`config.mk`:
```
export PLATFORM = ihp-sg13g2
export DESIGN_NAME = power_sequencer
export DESIGN_NICKNAME = d
export VERILOG_FILES = /design/src/rtl/pwrseq_pkg.sv /design/src/rtl/pwrseq_timer.sv /design/src/rtl/power_sequencer.sv
export SDC_FILE = /design/constraint.sdc
export NUM_CORES = 1
export LEC_CHECK = 0
export BUFFER_PORTS_ARGS = -buffer_cell sg13g2_buf_2
export CORE_UTILIZATION = 60
export CTS_CLUSTER_DIAMETER = 80
export DETAILED_ROUTE_END_ITERATION = 7
export PLACE_DENSITY = 0.92
export SYNTH_ARGS = -nofsm -noshare
export SYNTH_HDL_FRONTEND = slang
export SYNTH_SLANG_ARGS = --single-unit
```
`constraint.sdc`:
```
create_clock -name i_clk -period 4.9 [get_ports i_clk]
set_input_delay 0.245 -clock i_clk [delete_from_list [all_inputs] [get_ports i_clk]]
set_output_delay 0.245 -clock i_clk [all_outputs]
set_load 0.02 [all_outputs]
```
`src/rtl/pwrseq_pkg.sv`:
```
// pwrseq_pkg: shared types and helpers for the power sequencer.
//   pwrState_t     - sequencer state encoding
//   FAULT_*        - o_faultCode values
//   lowestSet()    - index of the lowest set bit, used to pick the faulting rail
package pwrseq_pkg;

  typedef enum logic [2:0] {
    ST_IDLE,
    ST_POWER_UP,
    ST_SETTLE,
    ST_RUNNING,
    ST_SHUTDOWN,
    ST_FAULT
  } pwrState_t;

  localparam logic [1:0] FAULT_NONE      = 2'b00;
  localparam logic [1:0] FAULT_TIMEOUT   = 2'b01;
  localparam logic [1:0] FAULT_RAIL      = 2'b10;
  localparam logic [1:0] FAULT_GOOD_LOST = 2'b11;

  // Lowest-index rail wins when several report at once.
  function automatic logic [2:0] lowestSet(input logic [7:0] vec);
    logic [2:0] idx;
    logic       found;
    idx   = '0;
    found = 1'b0;
    for (int unsigned i = 0; i < 8; i++) begin
      if (vec[i] && !found) begin
        idx   = 3'(i);
        found = 1'b1;
      end
    end
    return idx;
  endfunction

endpackage

```
`src/rtl/pwrseq_timer.sv`:
```
// pwrseq_timer: loadable saturating up/down counter shared by the timeout,
// settle and power-off delays.
//   i_clk, i_nReset  clock, async active-low reset (count -> 0)
//   i_clear          synchronous clear to 0 (highest priority)
//   i_load           load i_loadValue
//   i_down           count down (saturate at 0) instead of up (saturate at all-ones)
//   i_term           terminal value to compare against
//   o_terminal       count equals i_term
module pwrseq_timer #(
  parameter int unsigned WIDTH = 23
) (
  input  logic             i_clk,
  input  logic             i_nReset,
  input  logic             i_clear,
  input  logic             i_load,
  input  logic [WIDTH-1:0] i_loadValue,
  input  logic             i_down,
  input  logic [WIDTH-1:0] i_term,
  output logic             o_terminal
);

  logic [WIDTH-1:0] count;

  always_ff @(posedge i_clk or negedge i_nReset) begin
    if (!i_nReset) begin
      count <= '0;
    end else if (i_clear) begin
      count <= '0;
    end else if (i_load) begin
      count <= i_loadValue;
    end else if (i_down) begin
      if (count != '0) count <= count - 1'b1;
    end else begin
      if (count != '1) count <= count + 1'b1;
    end
  end

  assign o_terminal = (count == i_term);

endmodule

```
`src/rtl/power_sequencer.sv`:
```
// power_sequencer: ordered power-up / power-down of NUM_RAILS supply rails.
//   i_clk, i_nReset   clock, async active-low reset
//   i_start           level: high = rails on, low = rails off
//   i_clearFault      pulse: clears a latched fault (only with i_start low)
//   i_railGood        per-rail good from the rail monitors
//   i_railFault       per-rail latched fault from the rail monitors
//   o_railEnable      regulator enables
//   o_allGood         high in RUNNING
//   o_fault           latched fault indicator
//   o_faultCode       00 none, 01 timeout, 10 rail fault, 11 good lost
//   o_faultRail       index of the faulting rail
//   o_busy            high in POWER_UP, SETTLE, SHUTDOWN
// Optional macro PWRSEQ_AUTO_RETRY_EN: automatic restart after timeout or
// good-lost faults, up to MAX_RETRIES attempts.
module power_sequencer
  import pwrseq_pkg::*;
#(
  parameter int unsigned NUM_RAILS      = 4,
  parameter int unsigned CNT_WIDTH      = 23,
  parameter int unsigned TIMEOUT_CYCLES = 5000000,
  parameter int unsigned SETTLE_CYCLES  = 1000000,
  parameter int unsigned OFF_CYCLES     = 500000,
  parameter int unsigned MAX_RETRIES    = 3
) (
  input  logic                 i_clk,
  input  logic                 i_nReset,
  input  logic                 i_start,
  input  logic                 i_clearFault,
  input  logic [NUM_RAILS-1:0] i_railGood,
  input  logic [NUM_RAILS-1:0] i_railFault,
  output logic [NUM_RAILS-1:0] o_railEnable,
  output logic                 o_allGood,
  output logic                 o_fault,
  output logic [1:0]           o_faultCode,
  output logic [2:0]           o_faultRail,
  output logic                 o_busy
);

  if (NUM_RAILS < 2 || NUM_RAILS > 8 || MAX_RETRIES > 255 ||
      TIMEOUT_CYCLES < 1 || SETTLE_CYCLES < 1 || OFF_CYCLES < 1 ||
      64'(TIMEOUT_CYCLES) > (64'd1 << CNT_WIDTH) ||
      64'(SETTLE_CYCLES)  > (64'd1 << CNT_WIDTH) ||
      64'(OFF_CYCLES)     > (64'd1 << CNT_WIDTH)) begin : gBadParams
    $error("power_sequencer: parameter out of range");
  end

  localparam logic [2:0]           LAST_RAIL    = 3'(NUM_RAILS - 1);
  localparam logic [CNT_WIDTH-1:0] TIMEOUT_TERM = CNT_WIDTH'(TIMEOUT_CYCLES - 1);
  localparam logic [CNT_WIDTH-1:0] SETTLE_TERM  = CNT_WIDTH'(SETTLE_CYCLES - 1);
  localparam logic [CNT_WIDTH-1:0] OFF_TERM     = CNT_WIDTH'(OFF_CYCLES - 1);

  function automatic logic [NUM_RAILS-1:0] belowMask(input logic [2:0] n);
    logic [NUM_RAILS-1:0] m;
    m = '0;
    for (int unsigned i = 0; i < NUM_RAILS; i++) m[i] = (i < 32'(n));
    return m;
  endfunction

  function automatic logic [NUM_RAILS-1:0] upToMask(input logic [2:0] n);
    logic [NUM_RAILS-1:0] m;
    m = '0;
    for (int unsigned i = 0; i < NUM_RAILS; i++) m[i] = (i <= 32'(n));
    return m;
  endfunction

  pwrState_t            state, stateNext;
  logic [2:0]           idx, idxNext;
  logic                 faultNext;
  logic [1:0]           codeNext;
  logic [2:0]           railNext;
  logic [NUM_RAILS-1:0] upTo, below, curBit, faultSet, lostSet, enNext;
  logic [CNT_WIDTH-1:0] term;
  logic                 tc, timerClear;

`ifdef PWRSEQ_AUTO_RETRY_EN
  logic [7:0] retryCnt, retryCntNext;
`endif

  pwrseq_timer #(.WIDTH(CNT_WIDTH)) uTimer (
    .i_clk       (i_clk),
    .i_nReset    (i_nReset),
    .i_clear     (timerClear),
    .i_load      (1'b0),
    .i_loadValue ('0),
    .i_down      (1'b0),
    .i_term      (term),
    .o_terminal  (tc)
  );

  always_comb begin
    unique case (state)
      ST_POWER_UP:          term = TIMEOUT_TERM;
      ST_SETTLE:            term = SETTLE_TERM;
      ST_SHUTDOWN, ST_FAULT: term = OFF_TERM;
      default:              term = '1;
    endcase
  end

  always_comb begin
    stateNext = state;
    idxNext   = idx;
    faultNext = o_fault;
    codeNext  = o_faultCode;
    railNext  = o_faultRail;
`ifdef PWRSEQ_AUTO_RETRY_EN
    retryCntNext = retryCnt;
`endif
    upTo   = upToMask(idx);
    below  = belowMask(idx);
    curBit = upTo & ~below;
    // Rail k is still coming up in POWER_UP, so only rails below it can lose good.
    if (state == ST_RUNNING) begin
      faultSet = i_railFault;
      lostSet  = ~i_railGood;
    end else begin
      faultSet = i_railFault & upTo;
      lostSet  = ~i_railGood & ((state == ST_SETTLE) ? upTo : below);
    end

    unique case (state)
      ST_IDLE: begin
        if (i_start) begin
          stateNext = ST_POWER_UP;
          idxNext   = '0;
        end
      end

      ST_POWER_UP, ST_SETTLE, ST_RUNNING: begin
        if (|faultSet) begin
          faultNext = 1'b1;
          codeNext  = FAULT_RAIL;
          railNext  = lowestSet(8'(faultSet));
          stateNext = ST_SHUTDOWN;
        end else if (|lostSet) begin
          faultNext = 1'b1;
          codeNext  = FAULT_GOOD_LOST;
          railNext  = lowestSet(8'(lostSet));
          stateNext = ST_SHUTDOWN;
        end else if (!i_start) begin
          stateNext = ST_SHUTDOWN;
        end else if (state == ST_POWER_UP) begin
          if (|(i_railGood & curBit)) begin
            stateNext = ST_SETTLE;
          end else if (tc) begin
            faultNext = 1'b1;
            codeNext  = FAULT_TIMEOUT;
            railNext  = idx;
            stateNext = ST_SHUTDOWN;
          end
        end else if (state == ST_SETTLE) begin
          if (tc) begin
            if (idx == LAST_RAIL) begin
              stateNext = ST_RUNNING;
            end else begin
              idxNext   = idx + 3'd1;
              stateNext = ST_POWER_UP;
            end
          end
        end
`ifdef PWRSEQ_AUTO_RETRY_EN
        if (state == ST_RUNNING) retryCntNext = '0;
`endif
      end

      // idx names the rail most recently switched off.
      ST_SHUTDOWN: begin
        if (tc) begin
          if (idx == '0) stateNext = o_fault ? ST_FAULT : ST_IDLE;
          else           idxNext   = idx - 3'd1;
        end
      end

      ST_FAULT: begin
        if (i_clearFault && !i_start) begin
          stateNext = ST_IDLE;
          idxNext   = '0;
          faultNext = 1'b0;
          codeNext  = FAULT_NONE;
          railNext  = '0;
`ifdef PWRSEQ_AUTO_RETRY_EN
          retryCntNext = '0;
`endif
        end
`ifdef PWRSEQ_AUTO_RETRY_EN
        else if (o_faultCode != FAULT_RAIL && 32'(retryCnt) < MAX_RETRIES &&
                 tc && i_start) begin
          stateNext    = ST_POWER_UP;
          idxNext      = '0;
          faultNext    = 1'b0;
          codeNext     = FAULT_NONE;
          railNext     = '0;
          retryCntNext = retryCnt + 8'd1;
        end
`endif
      end

      default: stateNext = ST_IDLE;
    endcase

    unique case (stateNext)
      ST_POWER_UP, ST_SETTLE: enNext = upToMask(idxNext);
      ST_RUNNING:             enNext = '1;
      ST_SHUTDOWN:            enNext = belowMask(idxNext);
      default:                enNext = '0;
    endcase

    timerClear = (stateNext != state) || (idxNext != idx);
  end

  always_ff @(posedge i_clk or negedge i_nReset) begin
    if (!i_nReset) begin
      state        <= ST_IDLE;
      idx          <= '0;
      o_railEnable <= '0;
      o_allGood    <= 1'b0;
      o_busy       <= 1'b0;
      o_fault      <= 1'b0;
      o_faultCode  <= FAULT_NONE;
      o_faultRail  <= '0;
    end else begin
      state        <= stateNext;
      idx          <= idxNext;
      o_railEnable <= enNext;
      o_allGood    <= (stateNext == ST_RUNNING);
      o_busy       <= (stateNext == ST_POWER_UP) || (stateNext == ST_SETTLE) ||
                      (stateNext == ST_SHUTDOWN);
      o_fault      <= faultNext;
      o_faultCode  <= codeNext;
      o_faultRail  <= railNext;
    end
  end

`ifdef PWRSEQ_AUTO_RETRY_EN
  always_ff @(posedge i_clk or negedge i_nReset) begin
    if (!i_nReset) retryCnt <= '0;
    else           retryCnt <= retryCntNext;
  end
`endif

endmodule

```
==> flow_summary.ini, run 1 <==
[critical_path]
worstSetupPathType = reg -> reg
start_kind = flop
cp-end-kind = flop
worstRegToRegCells = 13
cp_max_fo = 8
cp.arrival_ns = 2.87
crit_required_ns = 5.02

[logic_synthesis]
synthesis.instances = 342
ys_warn_count = 1
ys.flop_type = dfrbpq_1
yosysUniqueCellTypes = 38
synth-seq-cells = 41
postSynthAreaPerCell_um2 = 14.8
synth_area_mm2 = 0.00508
yosysSeqAreaShare_pct = 39.6
synthTopCellsByArea = dfrbpq_1 40%, and2_1 6.4%, xnor2_1 4.9%
syn_nets = 354
synthMostInstantiatedCell = dfrbpq_1
synth_top_area_share_pct = 39.6
yosysTopAreaCell = dfrbpq_1
synth_common_cells = 41 x dfrbpq_1, 36 x and2_1, 29 x nand2_1, 21 x a21oi_1, 21 x nor2_1

[timing]
finalHoldViolations = 0
finalClockSkew_ns = 0.00740
tightest_slew_ns = 0.378
finalCritPeriodShare_pct = 56.1
setup_viol = 0
rsz0062_at_grt = false
fin_setup_tns_ns = 0
whs_ns = 0.238
drv_fanout = 0
max_slew_margin_pct = 84.9
drv_slew = 0
fmax_mhz = 364
fin_crit_ns = 2.75

[routing]
drt.antenna.violating_nets = 0
wire_per_inst_um = 23.2
drt_iter0_drc = 282
drt-pass1-iter-count = 5
drc = 0
wl_metal2_mm = 4.48
num_vias = 2584
wl_metal4_um = 605
wl_metal3_mm = 3.74
routed_wl_mm = 8.90
via_per_inst = 6.75

[grt]
grt_use_total_pct = 8.11
grt_overflow_total = 0
grt_start_max_net_pins = 9
grt_pass1_wl_mm = 15.0
grt_pass1_vias = 2535
antenna_found_initial = 0

[pwr]
clkPwrFrac_pct = 16.4
ir_drop_v = 0.00211
p_per_area_mw_per_mm2 = 174
switching_share_pct = 27.2
intPower_w = 0.000682
p_comb_share_pct = 28.2
p_sw_w = 0.000255
power.leakage_nw = 187
p_seq_share_pct = 55.4

[clock_network]
clockRootBuffer = buf_4
clockBufferDepth = 2
clock_sinks = 41
clk_pin_slew_ns = 0.05
ctsHoldBuffers = 0
cts_setup_buffers = 0
cts_made_buffers = 9
cts.repair.resized = 0
htreeDepth = 3
clkLatencyLatePin_ns = 0.23
cts_tree = built

[floorplan]
die_h_um = 127
core_area_mm2 = 0.00797
start_util_pct = 63.7
nWellTaps = 0
die_x_um = 127
num_rows = 23
die_area_mm2 = 0.0161
io_pins = 24

[outcome]
status = complete, no violations

[placed_design]
routabilityCongestion = 0.485
port_buffers = 23
post_dp_cell_area_mm2 = 0.00522
hpwlAfterDp_mm = 6.86

[cells_and_area]
n_antenna_cell = 0
layout-drive-gt1-share_pct = 12.0
nFillCells = 394
area_growth_pct = 6.07
fin_nets = 390
fin_area_mm2 = 0.00539

[flow_run]
max_cap_viol_count = 0

[min_path]
hold_path_class = in -> async
==> routing by layer <==
metal	part of all wire, %	global-route usage (%)	vias up
Metal4	6.8	0.353	10
Metal2	50	21.3	1155
Metal3	42	11.9	122
Metal5	0.76	0	-
Metal1	-	-	1297
==> metrics by stage <==
| step | utilization, % | setup WS, ns | total power (W) | instances |
|---|---|---|---|---|
| after floorplan | - | 2.99 | 0.000747 | 342 |
| after global placement | 65.5 | 2.29 | 0.000782 | 367 |
| after detailed placement | 65.5 | 2.20 | 0.000788 | 367 |
| after CTS | 67.6 | 2.19 | 0.000941 | 383 |
| after global routing | 67.6 | 1.93 | 0.000989 | 383 |
| final | 67.6 | 2.15 | 0.000938 | 383 |
==> final timing paths <==
path                                 from                to  slack (ns)
max                              state[1]  uTimer.count[20]        2.15
min                              i_nReset  uTimer.count[15]        0.24
max reg2reg                      state[1]  uTimer.count[20]        2.15
min reg2reg                o_faultCode[1]    o_faultCode[1]        0.32
max in group asynchronous        i_nReset   o_railEnable[0]        3.83
min in group i_clk         i_railFault[0]    o_faultRail[1]        0.28
==> cells by family (layout without fill, tap and decap cells) <==
| kind of cell | count (synthesis) | after routing | share of synthesized area, % |
|---|---|---|---|
| mux | 9 | 9 | 3.61 |
| xor+xnor | 19 | 19 | 5.43 |
| buf+inv | 37 | 78 | 6.32 |
| simple gates | 184 | 184 | 34.7 |
| compound gates | 52 | 52 | 10.4 |
| flops | 41 | 41 | 39.6 |
==> critical path, cell delays in order, from the launching register on <==
cell	delay (ns)
dfrbpq_1	0.26
buf_1	0.19
nor2_2	0.09
nor3_1	0.18
mux2_1	0.23
nor4_2	0.32
nand3_1	0.19
a221oi_1	0.27
o21ai_1	0.10
a221oi_1	0.19
buf_1	0.19
buf_1	0.15
buf_1	0.15
and3_1	0.12
==> cells in the final DEF (no fill, tap or decap), types with 8 or more instances in the layout <==
cell type,instances
nand4_1,11
nor4_1,8
inv_1,24
nand2_1,29
a21oi_1,21
xnor2_1,17
nor3_1,8
nor2_1,21
dfrbpq_1,41
or2_1,9
mux2_1,8
and2_1,36
o21ai_1,19
buf_4,9
nand3_1,19
buf_2,23
buf_1,19
a221oi_1,8
==> sequential cells by signal (all words and copies together) (netlist names) <==
| signal | flops |
|---|---|
| o_faultCode | 2 |
| o_faultRail | 3 |
| o_busy | 1 |
| idx | 3 |
| state | 3 |
| o_allGood | 1 |
| o_railEnable | 4 |
| uTimer.count | 23 |
| o_fault | 1 |
==> layout make-up <==
| class | instances | area [um^2] | area share (%) |
|---|---|---|---|
| Timing Repair Buffer | 42 | 347 | 6.43 |
| Clock buffer | 9 | 131 | 2.43 |
| Clock inverter | 7 | 38.1 | 0.707 |
| Inverter | 20 | 114 | 2.12 |
| Multi-Input combinational cell | 264 | 2750 | 51.0 |
| Sequential cell | 41 | 2010 | 37.3 |
==> power groups by stage <==
stage | sequential (W) | combinational [W] | clock, W
finish | 0.000520 | 0.000264 | 0.000153
global route | 0.000522 | 0.000296 | 0.000171
CTS | 0.000519 | 0.000264 | 0.000158
detailed placement | 0.000525 | 0.000263 | 0
global placement | 0.000525 | 0.000257 | 0
floorplan | 0.000532 | 0.000215 | 0
Power figures use the tool's default switching activity.
==> run 2: changes to the inputs <==
--- a/config.mk
+++ b/config.mk
@@ -6,10 +6,10 @@
 export NUM_CORES = 1
 export LEC_CHECK = 0
 export BUFFER_PORTS_ARGS = -buffer_cell sg13g2_buf_2
-export CORE_UTILIZATION = 60
+export CORE_UTILIZATION = 55
 export CTS_CLUSTER_DIAMETER = 80
 export DETAILED_ROUTE_END_ITERATION = 7
-export PLACE_DENSITY = 0.92
+export PLACE_DENSITY = 0.89
 export SYNTH_ARGS = -nofsm -noshare
 export SYNTH_HDL_FRONTEND = slang
 export SYNTH_SLANG_ARGS = --single-unit
==> constraint.sdc (replaced) <==
create_clock -name i_clk -period 2.4 [get_ports i_clk]
set_input_delay 0.12 -clock i_clk [delete_from_list [all_inputs] [get_ports i_clk]]
set_output_delay 0.12 -clock i_clk [all_outputs]
set_load 0.02 [all_outputs]
==> flow_summary.ini, run 2 (same netlist as run 1, synthesis figures left out) <==
[routing]
drc = 0
drt-pass1-iter-count = 4
wl_metal2_mm = 4.69
top_layer_used = Metal4
via_per_inst = 6.43
drt.antenna.violating_nets = 0
drt_iter0_drc = 247
num_vias = 2541
wire_per_inst_um = 22.2
routed_wl_mm = 8.78
wl_metal3_mm = 3.59
wl_metal4_um = 495

[clock_network]
clockBufferDepth = 2
clkLatencyLatePin_ns = 0.23
cts_made_buffers = 9
clock_sinks = 41
ctsHoldBuffers = 0
clockRootBuffer = buf_4
htreeDepth = 3
clk_pin_slew_ns = 0.04
cts_tree = built

[floorplan]
io_pins = 24
num_rows = 25
nWellTaps = 0
start_util_pct = 56.3
core_area_mm2 = 0.00903
die_h_um = 131
die_area_mm2 = 0.0172
die_x_um = 131

[cells_and_area]
layout-drive-gt1-share_pct = 12.7
registers.top_by_ff_count = uTimer.count
final_cell_mix = 41 x dfrbpq_1, 36 x and2_1, 29 x nand2_1
n_antenna_cell = 0
multi_input_area_mm2 = 0.00275
regArea_mm2 = 0.00201
area_growth_pct = 7.93
fin_nets = 402
nFillCells = 489
layout_commonest_cell = dfrbpq_1
largest_reg_flops = 23
top_regs = uTimer.count x23, o_railEnable x4
fin_cells = 395
postLayoutCoreUtil_pct = 60.7

[placed_design]
hpwlAfterDp_mm = 7.03
place_ws_ns = 0.103
routabilityCongestion = 0.490
placed_cells = 376
port_buffers = 23

[critical_path]
crit_slowest_cell = dfrbpq_1
ff2ff_setup_slack_ns = 0.19
crit_required_ns = 2.51
r2r-end = uTimer.count[19]
start_kind = flop
path_delay_family = compound AO/OA/AOI/OAI gates
cp-end-kind = flop
worstRegToRegCells = 12
crit_buf_inv = 4
cp_max_fo = 8
crit_chain = buf_1 -> inv_2 -> xnor2_1 -> mux2_1 -> nor4_2 -> nand2_2 -> a221oi_1 -> o21ai_1 -> a221oi_1 -> buf_2 -> buf_2 -> and3_1
critical_path.max_stage_delay_ns = 0.27
worstSetupPathType = reg -> reg
cp.arrival_ns = 2.32
rr_startpoint = state[1]

[timing]
finalClockSkew_ns = 0.00311
fmax_mhz = 453
drv_slew = 0
finalHoldViolations = 0
drv_fanout = 0
fin_ws_ns = 0.191
finalCritPeriodShare_pct = 92.1
setup_viol = 0
max_slew_margin_pct = 89.0
tightest_slew_ns = 0.276
fin_crit_ns = 2.21

[min_path]
hold_path_class = in -> async

[grt]
grt_use_total_pct = 7.44
antenna_found_initial = 0
grt_start_max_net_pins = 9
grt_pass1_vias = 2498
grt_overflow_total = 0
grt_pass1_wl_mm = 14.8

[pwr]
p_total_w = 0.00195
ir_drop_v = 0.00192
power.leakage_nw = 246
p_per_area_mw_per_mm2 = 356

[flow_run]
max_cap_viol_count = 0

[outcome]
status = complete, no violations
==> run 2: through the flow <==
stage	cell area, um^2	TNS [ns]	hold slack (ns)
final	5480	0	0.103
after global routing	5480	-0.00448	0.0828
after CTS	5450	0	0.0944
after detailed placement	5280	0	0.303
after global placement	5280	0	0.295
after floorplan	5080	0	0.217
==> run 2: report_power, final <==
group	internal [W]	total, W	switching, W
combinational	0.000251	0.000587	0.000337
sequential	0.00103	0.00106	0.0000352
clock	0.000146	0.000301	0.000155
==> run 2: what timing repair did <==
item	CTS	global route
setup buffers	0	3
hold endpoints to repair	0	0
resized for setup	0	2
endpoints found under the setup margin	0	24
==> run 2: worst max-delay path by stage <==
stage	from	to	slack, ns	cells past startpoint
after floorplan	state[1]	uTimer.count[9]	0.49	12
after global placement	state[1]	uTimer.count[9]	0.16	11
after detailed placement	state[1]	uTimer.count[19]	0.10	11
after CTS	state[1]	uTimer.count[19]	0.07	11
after global routing	state[1]	uTimer.count[7]	-0.004	12
final	state[1]	uTimer.count[19]	0.19	12
==> run 2: metal layers <==
metal	GRT usage, %	up-vias
Metal5	0	-
Metal4	0.276	0
Metal2	20.1	1130
Metal1	-	1324
Metal3	10.7	87
==> run 2: cell type report <==
cell class                 count  share of cell area, %
multi-input combinational    264                   50.1
clock inverter                 7                  0.695
clock buffer                   9                   2.38
timing repair buffer          54                   8.04
inverter                      20                   2.09
sequential                    41                   36.6
==> run 3: changes to the inputs <==
--- a/config.mk
+++ b/config.mk
@@ -9,6 +9,7 @@
 export CORE_UTILIZATION = 55
 export CTS_CLUSTER_DIAMETER = 80
 export DETAILED_ROUTE_END_ITERATION = 7
+export GPL_TIMING_DRIVEN = 0
 export PLACE_DENSITY = 0.89
 export SYNTH_ARGS = -nofsm -noshare
 export SYNTH_HDL_FRONTEND = slang
==> flow_summary.ini, run 3 (same netlist as run 1, synthesis figures left out) <==
[timing]
fin_crit_ns = 2.27
finalCritPeriodShare_pct = 94.6
drv_fanout = 0
fin_ws_ns = 0.130
drv_slew = 0
fin_setup_tns_ns = 0
fmax_mhz = 441
whs_ns = 0.160
max_slew_margin_pct = 83.2
finalHoldViolations = 0
tightest_slew_ns = 0.422
setup_viol = 0
finalClockSkew_ns = 0.00576

[clock_network]
cts_tree = built
clk_pin_slew_ns = 0.05
clockRootBuffer = buf_4
htreeDepth = 3
clock_sinks = 41
ctsHoldBuffers = 0
clockBufferDepth = 2
clkLatencyLatePin_ns = 0.23
cts_made_buffers = 9

[critical_path]
cp_max_fo = 8
crit_required_ns = 2.51
crit_slowest_cell = a221oi_1
cp.arrival_ns = 2.38
start_kind = flop
critical_path.max_stage_delay_ns = 0.24
crit_chain = buf_4 -> buf_4 -> nor2b_2 -> mux2_1 -> nand4_1 -> buf_2 -> nor4_2 -> buf_2 -> nand3_1 -> a221oi_1 -> o21ai_1 -> a221oi_1 -> buf_2 -> buf_8 -> buf_4 -> and2_1
cp-end-kind = flop
worstSetupPathType = reg -> reg

[placed_design]
hpwlAfterDp_mm = 7.23
place_ws_ns = -0.180
port_buffers = 23
placed_cells = 381
post_dp_cell_area_mm2 = 0.00540
routabilityCongestion = 0.483

[cells_and_area]
largest_reg_flops = 23
final_cell_mix = 39 x dfrbpq_1, 36 x and2_1, 34 x buf_2
layout-drive-gt1-share_pct = 17.4
top_regs = uTimer.count x23, o_railEnable x4
fin_area_mm2 = 0.00575
fin_cells = 413
n_antenna_cell = 0
registers.top_by_ff_count = uTimer.count
fin_nets = 420
area_growth_pct = 13.3
layout_commonest_cell = dfrbpq_1

[pwr]
p_per_area_mw_per_mm2 = 358
ir_drop_v = 0.00387
power.leakage_nw = 233

[routing]
num_vias = 2684
via_per_inst = 6.50
drt.antenna.violating_nets = 0
drt-pass1-iter-count = 4
drc = 0
wire_per_inst_um = 23.2
drt_iter0_drc = 257
routed_wl_mm = 9.58

[floorplan]
die_area_mm2 = 0.0172
nWellTaps = 0
die_x_um = 131
core_area_mm2 = 0.00903
num_rows = 25
start_util_pct = 56.3
io_pins = 24
die_h_um = 131

[flow_run]
max_cap_viol_count = 0

[grt]
grt_start_max_net_pins = 9
grt_overflow_total = 0
antenna_found_initial = 0
grt_pass1_wl_mm = 15.5
grt_pass1_vias = 2533
grt_use_total_pct = 7.78

[outcome]
status = complete, no violations

[min_path]
hold_path_class = in -> reg
[run 3: cell count changes in the layout (fill, tap and decap cells not counted), sizes merged]
cell | before | now
buf | 63 | 81
[run 3: repair_timing]
item / CTS / global route
setup buffers: 3 / 14
pin swaps: 3 / 15
resized for setup: 2 / 14
setup endpoints to repair: 22 / 28
[run 3: worst max-delay path: cells and delay by family (launching register included)]
family	cells	cell delay, ns
buffers and inverters	7	0.79
AOI/OAI and AO/OA	3	0.51
and+or+nand+nor	5	0.49
DFF	1	0.21
muxes	1	0.14
[run 3: per-layer routing]
layer | vias up | wire (um) | share of wire (%) | track usage (%)
Metal5 | - | 0 | 0 | 0
Metal2 | 1193 | 4990 | 52 | 21.7
Metal4 | 0 | 828 | 8.6 | 0.248
Metal3 | 134 | 3760 | 39 | 10.7
Metal1 | 1357 | - | - | -
[run 3: final timing paths]
check	cells after the start	startpoint	slack [ns]	end
min in group asynchronous	2	i_nReset	0.33	uTimer.count[7]
worst max-delay path	16	state[1]	0.13	uTimer.count[6]
worst min-delay path	3	i_railFault[0]	0.16	o_faultRail[1]
worst max register to register	16	state[1]	0.13	uTimer.count[6]
worst min register to register	1	o_faultCode[1]	0.32	o_faultCode[1]
max in group asynchronous	3	i_nReset	1.75	idx[1]
[run 3: through the flow]
stage               utilization (%)  power (W)
finish                         63.7    0.00206
detailed placement             59.9    0.00171
global route                   63.7    0.00217
CTS                            62.0    0.00203
global placement               58.6    0.00167
floorplan                         -    0.00152
[run 3: cell type report]
type | count | area [um^2]
multi-input cells | 264 | 2780
inverters | 20 | 114
fillers | 486 | 3270
clock buffers | 9 | 131
repair buffers | 56 | 479
flip-flops and latches | 41 | 2010
plain buffers | 16 | 200
clock inverters | 7 | 38.1
[run 3: power by group]
group          total (W)  switching [W]  internal, W
Clock           0.000309       0.000163     0.000147
Sequential       0.00106      0.0000306      0.00103
Combinational   0.000693       0.000365     0.000328
